===== config.mk =====
export PLATFORM = ihp-sg13g2
export DESIGN_NAME = reversi_board_renderer
export DESIGN_NICKNAME = d
export VERILOG_FILES = /design/src/rtl/reversi_pkg.sv /design/src/rtl/reversi_cell_colour.sv /design/src/rtl/reversi_board_renderer.sv
export SDC_FILE = /design/constraint.sdc
export NUM_CORES = 1
export LEC_CHECK = 0
export ABC_AREA = 1
export BUFFER_PORTS_ARGS = -buffer_cell sg13g2_buf_2
export CAP_MARGIN = 20
export CORE_AREA = 20 20 239 242
export CTS_BUF_LIST = sg13g2_buf_2 sg13g2_buf_4 sg13g2_buf_8
export DETAILED_ROUTE_END_ITERATION = 10
export DIE_AREA = 0 0 259 262
export HOLD_SLACK_MARGIN = 0.05
export PLACE_DENSITY = 0.67
export SYNTH_ARGS = -nofsm -noshare
export SYNTH_HDL_FRONTEND = slang
export SYNTH_SLANG_ARGS = --single-unit

===== constraint.sdc =====
create_clock -name clk -period 2.29 [get_ports clk]
set_clock_uncertainty 0.2 [all_clocks]
set_input_delay 0.458 -clock clk [delete_from_list [all_inputs] [get_ports clk]]
set_output_delay 0.458 -clock clk [all_outputs]
set_load 0.1 [all_outputs]

===== src/rtl/reversi_pkg.sv =====
// Shared reversi definitions: cell codes, display colours and board geometry.
// The board engine and the renderer both import this package.
package reversi_pkg;

   localparam int BOARD_W   = 192;
   localparam int NUM_CELLS = 64;

   localparam logic [2:0] CELL_EMPTY  = 3'b000;
   localparam logic [2:0] CELL_ENABLE = 3'b100;
   localparam logic [2:0] CELL_WHITE  = 3'b110;
   localparam logic [2:0] CELL_BLACK  = 3'b111;

   localparam logic [2:0] COL_GRID   = 3'b001;
   localparam logic [2:0] COL_EMPTY  = 3'b010;
   localparam logic [2:0] COL_ENABLE = 3'b110;
   localparam logic [2:0] COL_WHITE  = 3'b111;
   localparam logic [2:0] COL_BLACK  = 3'b000;
   localparam logic [2:0] COL_ERR    = 3'b100;

   typedef enum logic [1:0] {
      ST_IDLE = 2'd0,
      ST_DRAW = 2'd1,
      ST_DONE = 2'd2
   } render_state_t;

endpackage


===== src/rtl/reversi_cell_colour.sv =====
// Maps one cell code to its pixel colour.
// Grid pixels override the cell state.
module reversi_cell_colour
   import reversi_pkg::*;
(
   input  logic [2:0] code,
   input  logic       is_grid,
   output logic [2:0] colour
);

   always_comb begin
      colour = COL_ERR;
      if (is_grid) begin
         colour = COL_GRID;
      end else begin
         case (code)
            CELL_EMPTY:  colour = COL_EMPTY;
            CELL_ENABLE: colour = COL_ENABLE;
            CELL_WHITE:  colour = COL_WHITE;
            CELL_BLACK:  colour = COL_BLACK;
            default:     colour = COL_ERR;
         endcase
      end
   end

endmodule


===== src/rtl/reversi_board_renderer.sv =====
// Rasters a snapshot of the 8x8 reversi board as one plot request per cycle
// for the 160x120 VGA adapter, then pulses done.
//
// state | meaning
// IDLE  | waiting for start; emits pixel 0 and snapshots board on start
// DRAW  | emitting pixels 1..N-1; counters wrap to zero after the last one
// DONE  | one-cycle done pulse, then back to IDLE
module reversi_board_renderer
   import reversi_pkg::*;
#(
   parameter int CELL = 12,
   parameter int X0   = 32,
   parameter int Y0   = 12
) (
   input  logic               clk,
   input  logic               resetn,
   input  logic               start,
   input  logic [BOARD_W-1:0] board,
   output logic [7:0]         x,
   output logic [6:0]         y,
   output logic [2:0]         colour,
   output logic               plot,
   output logic               busy,
   output logic               done
);

   localparam logic [3:0] LAST = 4'(CELL - 1);

   render_state_t      state, state_next;
   logic [BOARD_W-1:0] snap;
   logic [5:0]         idx, idx_next;
   logic [3:0]         lx, lx_next, ly, ly_next;
   logic               emit, load, frame_end, is_grid;
   logic [2:0]         code, pix_colour;
   logic [7:0]         px;
   logic [6:0]         py;

   // Counters are all-zero in IDLE (reset value, or wrapped after the last
   // pixel), so pixel 0 is emitted straight from IDLE. It is always a grid
   // pixel, so the not-yet-loaded snapshot never affects its colour.
   assign frame_end = (idx == 6'd0) && (lx == 4'd0) && (ly == 4'd0);
   assign is_grid   = (lx == 4'd0) || (ly == 4'd0);
   assign code      = snap[3*int'(idx) +: 3];

   // Low bits of the full-width sums; modular arithmetic keeps them exact.
   assign px = 8'(X0) + 8'(idx[2:0]) * 8'(CELL) + 8'(lx);
   assign py = 7'(Y0) + 7'(idx[5:3]) * 7'(CELL) + 7'(ly);

   reversi_cell_colour u_cell_colour (
      .code    (code),
      .is_grid (is_grid),
      .colour  (pix_colour)
   );

   always_comb begin
      state_next = state;
      emit       = 1'b0;
      load       = 1'b0;
      case (state)
         ST_IDLE: begin
            if (start) begin
               state_next = ST_DRAW;
               emit       = 1'b1;
               load       = 1'b1;
            end
         end
         ST_DRAW: begin
            if (frame_end) state_next = ST_DONE;
            else           emit       = 1'b1;
         end
         ST_DONE: state_next = ST_IDLE;
         default: state_next = ST_IDLE;
      endcase
   end

   always_comb begin
      lx_next  = lx;
      ly_next  = ly;
      idx_next = idx;
      if (emit) begin
         if (lx == LAST) begin
            lx_next = 4'd0;
            if (ly == LAST) begin
               ly_next  = 4'd0;
               idx_next = idx + 6'd1;
            end else begin
               ly_next = ly + 4'd1;
            end
         end else begin
            lx_next = lx + 4'd1;
         end
      end
   end

   always_ff @(posedge clk) begin
      if (!resetn) begin
         state  <= ST_IDLE;
         snap   <= '0;
         idx    <= '0;
         lx     <= '0;
         ly     <= '0;
         x      <= '0;
         y      <= '0;
         colour <= '0;
         plot   <= 1'b0;
         busy   <= 1'b0;
         done   <= 1'b0;
      end else begin
         state <= state_next;
         idx   <= idx_next;
         lx    <= lx_next;
         ly    <= ly_next;
         if (load) snap <= board;
         plot <= emit;
         busy <= (state_next == ST_DRAW);
         done <= (state_next == ST_DONE);
         if (emit) begin
            x      <= px;
            y      <= py;
            colour <= pix_colour;
         end
      end
   end

endmodule


==> impl_metrics.env, run 1 <==
export IMPL_stdcell_area_mm2=0.0259
export IMPL_path_clk_slew_ns=0.04
export IMPL_crit_fanout=8
export IMPL_grt_pass1_wl_um=76800
export IMPL_power_density_mw_per_mm2=354
export IMPL_htree_levels=3
export IMPL_dpl_hpwl_um=42700
export IMPL_max_cap_violations=0
export IMPL_worst_slack_ns=0.158
export IMPL_globalRouteOverflowTotal=0
export IMPL_start_util_pct=44.3
export IMPL_critPathKind="flop to flop"
export IMPL_yosys_most_used_dff="dfrbpq_1"
export IMPL_place_ws_ns=0.171
export IMPL_dieHeight_um=262
export IMPL_drt_iter0_markers=521
export IMPL_drc=0
export IMPL_timing_critical_path_max_delay_family="simple AND/OR/NAND/NOR gates"
export IMPL_clock_latency_ns=0.29
export IMPL_rows=58
export IMPL_status="complete, no violations"
export IMPL_setup_violations=0
export IMPL_fin_setup_tns_ns=0
export IMPL_ir_drop_mv=5.18
export IMPL_startpoint_type="flop"
export IMPL_finalCriticalPeriod_ns=2.13
export IMPL_cts_buffer_depth=3
export IMPL_hold_viol=0
export IMPL_io_pins=216
export IMPL_required_ns=2.25
export IMPL_syn_area_per_cell_um2=14.7
export IMPL_cts_tree="done"
export IMPL_max_slew_margin_pct=87.5
export IMPL_fp_dieW_um=259
export IMPL_cp_num_buf_inv=3
export IMPL_wl_per_cell_um=26.2
export IMPL_cp_slowest_cell="dfrbpq_1"
export IMPL_endpoint_kind="flop"
export IMPL_drv_fanout=0
export IMPL_vias_per_cell=5.44
export IMPL_layout_commonest_cell="a21oi_1"
export IMPL_max_freq_mhz=469
export IMPL_post_dp_cell_area_mm2=0.0249
export IMPL_leakagePower_nw=1470
export IMPL_crit_chain="buf_2, inv_8, nand2_2, buf_1, nor2_1, nor3_1, nand2_1, nand2_1, nor2b_1, nor2_1, nand2_1, nand2_1, nand2_1, nand2_1, nand2_1, nand2_1, a21oi_1"
export IMPL_syn2layout_area_growth_pct=22.2
export IMPL_slowest_delay_ns=0.30
export IMPL_netlist_area_mm2=0.0212
export IMPL_diodes=0
export IMPL_cp_common_cell="nand2_1"
export IMPL_cp_data_arrival_time_ns=2.09
export IMPL_yosysSeqAreaShare_pct=52.2
export IMPL_min_path_type="flop to flop"
export IMPL_cts_sinks=226
export IMPL_netlist_instances=1444
export IMPL_grt_pass1_vias=11000
export IMPL_globalplace_congestion=0.545
export IMPL_clock_root_buffer="buf_8"
export IMPL_vias=10800
export IMPL_grt_max_degree=9
export IMPL_tap_cells=0
export IMPL_drive_above_1_share_pct=15.5
export IMPL_fin_crit_sh_pct=93.1
export IMPL_core_mm2=0.0479
export IMPL_antenna_found_initial=0
export IMPL_dieArea_mm2=0.0679
export IMPL_io_buffers=215
export IMPL_mostFrequentLayoutCells="a21oi_1 (264), buf_2 (227), dfrbpq_1 (226), tiehi (226), inv_1 (222)"
export IMPL_track_usage_pct=9.88
export IMPL_ys_warnings_count=1
export IMPL_worst_pin_slew_ns=0.314
export IMPL_ys_ff_latch=226
export IMPL_drt_pass1_iter_count=4
export IMPL_route_antenna_remaining_nets=0
export IMPL_nFillCells=2852
export IMPL_numCtsBuffers=38
export IMPL_yosys_cell_types_count=29
export IMPL_nets=2175
export IMPL_finalMaxSlewViolations=0
export IMPL_drt_wl_total_um=51900
-- metrics by stage --
stage	hold slack (ns)	util, %	power [mW]	cells
floorplan	0.0660	-	6.47	1669
global placement	0.0667	52.0	6.84	1936
detailed placement	0.0725	52.0	6.86	1936
CTS	0.0821	54.1	9.19	1979
global route	0.0966	54.2	9.46	1983
finish	0.0762	54.2	9.18	1983
-- timing repair --
item | 4_1_cts | 5_1_grt
setup buffers | 0 | 4
hold buffers | 0 | 0
setup endpoints to repair | 0 | 2
resized for setup | 0 | 2
-- sequential cells by signal (all words and copies together) (netlist names) --
register	flops
plot	1
idx	6
ly	4
lx	4
snap	192
done	1
x	8
y	7
colour	3
-- cells by family (layout without fill, tap and decap cells) --
family                 after synthesis  in the layout  share of synthesized area (%)
AND/OR/NAND/NOR                    369            369                           14.0
flip-flops                         226            226                           52.2
buffers and inverters              336            650                           11.4
other                                1            226                         0.0342
XOR/XNOR                             9              9                          0.616
AO/OA/AOI/OAI                      503            503                           21.7
-- cell type report --
cell class / instances / area [um2] / share of cell area (%)
sequential: 226 / 11100 / 42.7
clock buffer: 41 / 967 / 3.73
timing repair buffer: 380 / 3260 / 12.6
inverter: 227 / 1260 / 4.88
multi-input combinational: 881 / 7720 / 29.8
tie: 226 / 1640 / 6.32
clock inverter: 2 / 16.3 / 0.0630
-- cell usage after synthesis (3+ instances only) --
library cell,instances,area [um2]
buf_1,71,515
nor2b_1,18,163
nor3_2,3,49.0
nand3_1,59,535
buf_2,11,99.8
dfrbpq_1,226,11100
nor3_1,17,154
nand2_1,132,958
o21ai_1,220,2000
nor2_1,111,806
nand4_1,6,65.3
buf_8,14,330
nand2_2,7,76.2
inv_1,222,1210
xnor2_1,8,116
buf_4,12,174
a21oi_1,264,2400
nor2_2,12,131
a22oi_1,16,174
-- routing by layer --
layer,vias to the layer above,wire (um),track usage (%)
Metal1,5730,-,-
Metal2,4824,26300,23.3
Metal3,232,23900,16.7
Metal4,2,1600,0.0948
Metal5,-,5,0
-- power by group --
group | internal, mW | total, mW | switching (mW)
logic | 0.302 | 0.910 | 0.608
registers | 5.77 | 5.90 | 0.128
clock network | 1.33 | 2.37 | 1.04
-- final timing paths --
kind                from   endpoint  slack (ns)  depth (start not counted)
setup / recovery  idx[1]  colour[2]        0.16                         17
hold / removal      done       done        0.08                          1
setup reg to reg  idx[1]  colour[2]        0.16                         17
hold reg to reg     done       done        0.08                          1
Power figures use the tool's default switching activity.
==> run 2, diff against run 1 <==
- CORE_AREA: 20 20 239 242 -> 18 18 237 240
- DIE_AREA: 0 0 259 262 -> 0 0 255 258
==> run 2 against run 1 <==
  * Final cell count is 0.55% lower
  * Via count grew 0.51%
  * First-iteration DRC count rose by 14%
  * Power is 0.22% lower
  * Critical path depth is 2 lower
  * Worst hold slack better by 0.011 ns
  * Maximum frequency rose by 2.4%
  * Wire length shrank 2.1%
  * Combinational power fell by 0.8%
  * Final area is 0.61% lower
  * Clock-buffer cell count unchanged
  * Non-clock buffer count down 11
  * Critical path type unchanged
==> impl_metrics.env, run 2 (synthesis gave the netlist of run 1 again) <==
export IMPL_clock_root_buffer="buf_8"
export IMPL_hold_path_end="snap[140]"
export IMPL_finalMaxSlewViolations=0
export IMPL_layout_commonest_cell="a21oi_1"
export IMPL_cp_num_buf_inv=2
export IMPL_leakagePower_nw=1480
export IMPL_route_antenna_remaining_nets=0
export IMPL_rr_startpoint="idx[1]"
export IMPL_ir_drop_mv=7.44
export IMPL_vias=10800
export IMPL_max_slew_margin_pct=86.5
export IMPL_holdPathStages=2
export IMPL_cts_tree="done"
export IMPL_switching_share_pct=19.2
export IMPL_power_density_mw_per_mm2=355
export IMPL_hold_viol=0
export IMPL_io_buffers=215
export IMPL_grt_max_degree=9
export IMPL_rsz0062_at_grt="no"
export IMPL_path_clk_slew_ns=0.04
export IMPL_min_from="snap[140]"
export IMPL_cts_setup_buffers=0
export IMPL_min_path_type="flop to flop"
export IMPL_place_ws_ns=0.0974
export IMPL_p_seq_share_pct=64.3
export IMPL_cts_buffer_depth=3
export IMPL_timing_critical_path_max_delay_family="simple AND/OR/NAND/NOR gates"
export IMPL_rows=58
export IMPL_nets=2164
export IMPL_drt_iter0_markers=594
export IMPL_io_pins=216
export IMPL_clock_latency_ns=0.28
export IMPL_endpoint_kind="flop"
export IMPL_slowest_delay_ns=0.32
export IMPL_drc=0
export IMPL_worst_pin_slew_ns=0.338
export IMPL_drt_wl_total_um=50800
export IMPL_regArea_mm2=0.0111
export IMPL_status="complete, no violations"
export IMPL_crit_chain="nand2_2, inv_1, buf_1, a22oi_1, nand2_1, nand2_1, nor2b_1, nor2_1, nand2_1, nand2_1, nand2_1, nand2_1, nand2_1, nand2_1, a21oi_1"
export IMPL_max_cap_violations=0
export IMPL_cts_sinks=226
export IMPL_fin_setup_tns_ns=0
export IMPL_htree_levels=3
export IMPL_p_int_mw=7.40
export IMPL_r2r_end="colour[2]"
export IMPL_crit_fanout=8
export IMPL_grt_pass1_vias=10900
export IMPL_diodes=0
export IMPL_worst_r2r_path_depth=15
export IMPL_syn2layout_area_growth_pct=21.5
export IMPL_fin_crit_sh_pct=90.9
export IMPL_drt_pass1_iter_count=5
export IMPL_startpoint_type="flop"
export IMPL_rrSetupSlack_ns=0.21
export IMPL_largest_reg_flops=192
export IMPL_dr_wl_metal3_um=22400
export IMPL_wl_per_cell_um=25.7
export IMPL_drive_above_1_share_pct=15.1
export IMPL_switchingPower_mw=1.76
export IMPL_finalCriticalPeriod_ns=2.08
export IMPL_cp_data_arrival_time_ns=2.03
export IMPL_antenna_found_initial=0
export IMPL_wl_metal4_um=1700
export IMPL_regMostFlops="snap"
export IMPL_cp_slowest_cell="dfrbpq_1"
export IMPL_holdWs_ns=0.0875
export IMPL_p_comb_share_pct=9.9
export IMPL_multi_input_area_mm2=0.00772
export IMPL_max_freq_mhz=480
export IMPL_worst_slack_ns=0.209
export IMPL_dieHeight_um=258
export IMPL_cp_common_cell="nand2_1"
export IMPL_fp_dieW_um=255
export IMPL_critPathKind="flop to flop"
export IMPL_vias_per_cell=5.50
export IMPL_postCtsHoldBufs=0
export IMPL_largestRegisters="snap: 192 flops, x: 8 flops, y: 7 flops"
export IMPL_wl_metal2_um=26700
export IMPL_dpl_hpwl_um=41800
export IMPL_core_mm2=0.0479
export IMPL_required_ns=2.24
export IMPL_grt_pass1_wl_um=75800
export IMPL_mostFrequentLayoutCells="a21oi_1 (264), dfrbpq_1 (226), tiehi (226)"
export IMPL_p_clk_share_pct=25.8
export IMPL_cts_repair_resized=0
export IMPL_globalRouteOverflowTotal=0
export IMPL_start_util_pct=44.3
export IMPL_setup_violations=0
export IMPL_dieArea_mm2=0.0658
export IMPL_numCtsBuffers=38
export IMPL_track_usage_pct=10.0
export IMPL_drv_fanout=0
export IMPL_tap_cells=0
export IMPL_nFillCells=2834
export IMPL_globalplace_congestion=0.531
run 2: worst max path at each step:
stage,startpoint,to,slack (ns),cells after the start
final,idx[1],colour[2],0.21,15
after global routing,idx[1],colour[2],0.03,16
after CTS,idx[0],colour[2],0.08,14
after detailed placement,idx[0],colour[2],0.1,14
after global placement,idx[0],colour[2],0.10,14
after floorplan,done,idx[3],0.64,11
run 2: cell type report:
type                    instances  share of cell area, %
repair buffers                369                   12.0
inverters                     227                   4.90
tie cells                     226                   6.36
clock inverters                 2                 0.0633
multi-input cells             881                   29.9
clock buffers                  41                   3.75
flip-flops and latches        226                   43.0
run 2: power groups by stage:
stage / registers (mW) / logic, mW / clock network (mW)
final: 5.89 / 0.903 / 2.36
after global routing: 5.91 / 1.01 / 2.53
after CTS: 5.89 / 0.898 / 2.38
after detailed placement: 5.94 / 0.894 / 0
after global placement: 5.94 / 0.878 / 0
after floorplan: 5.99 / 0.484 / 0
run 2: worst min-delay path, cell delays in order (launching register included):
cell,delay [ns]
dfrbpq_1,0.18
inv_1,0.03
a21oi_1,0.05
run 2: layer usage:
layer	vias to the layer above	part of all wire [%]	track usage, %
Metal5	-	0.043	0
Metal4	7	3.4	0.0868
Metal3	253	44	15.9
Metal2	4864	53	25.1
Metal1	5719	-	-
run 2: per-stage QoR:
stage	cell area, um2	utilization, %	power, mW	cells
6_report	25800	53.8	9.16	1972
5_1_grt	25800	53.8	9.46	1972
3_5_place_dp	24800	51.8	6.84	1929
2_1_floorplan	22900	-	6.47	1669
3_3_place_gp	24800	51.8	6.82	1929
4_1_cts	25800	53.8	9.18	1972
==> run 3, diff against run 2 <==
- CORE_AREA: 18 18 237 240 -> 22 22 241 244
- DIE_AREA: 0 0 255 258 -> 0 0 263 266
==> run 3 against run 2 <==
  * Clock power about the same
  * Non-clock buffer count up 4
  * Die area up 6.3%
  * Final area up 0.27%
  * Utilization about the same
  * Clock-buffer cell count unchanged
  * Worst setup slack better by 0.012 ns
  * Largest power group unchanged
  * Via count down 1.6%
  * Critical path depth up 1
==> impl_metrics.env, run 3 (synthesis gave the netlist of run 1 again) <==
export IMPL_crit_fanout=7
export IMPL_globalplace_congestion=0.555
export IMPL_crit_chain="buf_1, nor2_2, buf_1, buf_2, buf_1, a21oi_1, nand4_1, nor2b_1, nor2_1, nand2_1, nand2_1, nand2_1, nand2_1, nand2_1, nand2_1, a21oi_1"
export IMPL_cp_data_arrival_time_ns=2.02
export IMPL_track_usage_pct=9.64
export IMPL_drive_above_1_share_pct=15.2
export IMPL_startpoint_type="flop"
export IMPL_p_clk_share_pct=25.7
export IMPL_wl_metal2_um=27300
export IMPL_regMostFlops="snap"
export IMPL_numCtsBuffers=38
export IMPL_cts_repair_resized=0
export IMPL_hold_viol=0
export IMPL_nFillCells=2802
export IMPL_cp_slowest_cell="dfrbpq_1"
export IMPL_drv_fanout=0
export IMPL_core_mm2=0.0480
export IMPL_max_freq_mhz=483
export IMPL_required_ns=2.25
export IMPL_fin_setup_tns_ns=0
export IMPL_rrSetupSlack_ns=0.22
export IMPL_nets=2168
export IMPL_grt_pass1_wl_um=77000
export IMPL_stdcell_area_mm2=0.0258
export IMPL_wl_per_cell_um=26.2
export IMPL_ir_drop_mv=12.2
export IMPL_slowest_delay_ns=0.29
export IMPL_largestRegisters="snap: 192 flops, x: 8 flops, y: 7 flops"
export IMPL_p_comb_share_pct=9.9
export IMPL_max_slew_margin_pct=87.3
export IMPL_dpl_hpwl_um=42600
export IMPL_multi_input_area_mm2=0.00771
export IMPL_worst_pin_slew_ns=0.317
export IMPL_cp_common_cell="nand2_1"
export IMPL_dp_cells=1931
export IMPL_start_util_pct=44.2
export IMPL_setup_violations=0
export IMPL_mostFrequentLayoutCells="a21oi_1 (264), dfrbpq_1 (226), tiehi (226)"
export IMPL_fin_crit_sh_pct=90.4
export IMPL_post_dp_cell_area_mm2=0.0248
export IMPL_finalCriticalPeriod_ns=2.07
export IMPL_path_clk_slew_ns=0.04
export IMPL_status="complete, no violations"
export IMPL_leakagePower_nw=1490
export IMPL_globalRouteOverflowTotal=0
export IMPL_p_seq_share_pct=64.3
export IMPL_drt_pass1_iter_count=4
export IMPL_final_cells=1975
export IMPL_switchingPower_mw=1.75
export IMPL_clock_latency_ns=0.28
export IMPL_max_cap_violations=0
export IMPL_clock_root_buffer="buf_8"
export IMPL_vias=10700
export IMPL_drt_wl_total_um=51800
export IMPL_io_pins=216
export IMPL_drc=0
export IMPL_power_density_mw_per_mm2=354
export IMPL_cts_buffer_depth=3
export IMPL_grt_pass1_vias=11000
export IMPL_min_path_type="flop to flop"
export IMPL_rows=58
export IMPL_layout_commonest_cell="a21oi_1"
export IMPL_diodes=0
export IMPL_vias_per_cell=5.40
export IMPL_endpoint_kind="flop"
export IMPL_critPathKind="flop to flop"
export IMPL_htree_levels=3
export IMPL_drt_iter0_markers=512
export IMPL_grt_max_degree=9
export IMPL_dieHeight_um=266
export IMPL_io_buffers=215
export IMPL_cts_tree="done"
export IMPL_antenna_found_initial=0
export IMPL_route_antenna_remaining_nets=0
export IMPL_fp_dieW_um=263
export IMPL_regArea_mm2=0.0111
export IMPL_largest_reg_flops=192
export IMPL_dr_wl_metal3_um=23400
export IMPL_syn2layout_area_growth_pct=21.8
export IMPL_switching_share_pct=19.1
export IMPL_finalMaxSlewViolations=0
export IMPL_cts_sinks=226
export IMPL_rsz0062_at_grt="no"
export IMPL_dieArea_mm2=0.0700
export IMPL_wl_metal4_um=1140
export IMPL_tap_cells=0
export IMPL_p_int_mw=7.41
==> run 3: area by class of cell <==
type | count | share of cell area [%]
Timing Repair Buffer | 373 | 12.3
Inverter | 227 | 4.89
Multi-Input combinational cell | 881 | 29.8
Tie cell | 226 | 6.35
Sequential cell | 226 | 42.8
Clock buffer | 41 | 3.74
Clock inverter | 1 | 0.0702
==> run 3: metal layers <==
metal	track usage (%)	share of wire [%]
Metal5	0	0.019
Metal2	23.7	53
Metal4	0.132	2.2
Metal3	15.7	45
==> run 3: repair_timing <==
| item | 4_1_cts | 5_1_grt |
|---|---|---|
| endpoints found under the setup margin | 0 | 3 |
| setup buffers | 0 | 2 |
| hold buffers | 0 | 0 |
| hold endpoints to repair | 0 | 0 |
==> run 3: per-stage QoR <==
| stage | total power, mW | utilization (%) | hold slack, ns | worst slack [ns] |
|---|---|---|---|---|
| floorplan | 6.47 | - | 0.0660 | 0.643 |
| global placement | 6.82 | 51.8 | 0.0759 | 0.284 |
| detailed placement | 6.85 | 51.8 | 0.0765 | 0.192 |
| CTS | 9.18 | 53.8 | 0.0868 | 0.177 |
| global route | 9.46 | 53.9 | 0.0998 | 0.0251 |
| finish | 9.16 | 53.9 | 0.0813 | 0.220 |
==> run 3: path summary, 6_finish.rpt <==
path	cells past startpoint	to	start
max reg2reg	16	colour[2]	idx[0]
min	1	done	done
max	16	colour[2]	idx[0]
min reg2reg	1	done	done
==> run 3: power by group through the flow <==
stage	Combinational, mW	Sequential [mW]	Clock [mW]
2_1_floorplan	0.484	5.99	0
3_3_place_gp	0.881	5.94	0
3_5_place_dp	0.899	5.95	0
4_1_cts	0.904	5.90	2.38
5_1_grt	1.02	5.91	2.53
6_report	0.910	5.89	2.36
==> run 3: worst max-delay path, delay by kind of cell, from the launching register on <==
family	cells	cell delay, ns
flip-flops	1	0.29
AO/OA/AOI/OAI	2	0.16
AND/OR/NAND/NOR	10	0.72
buffers and inverters	4	0.58
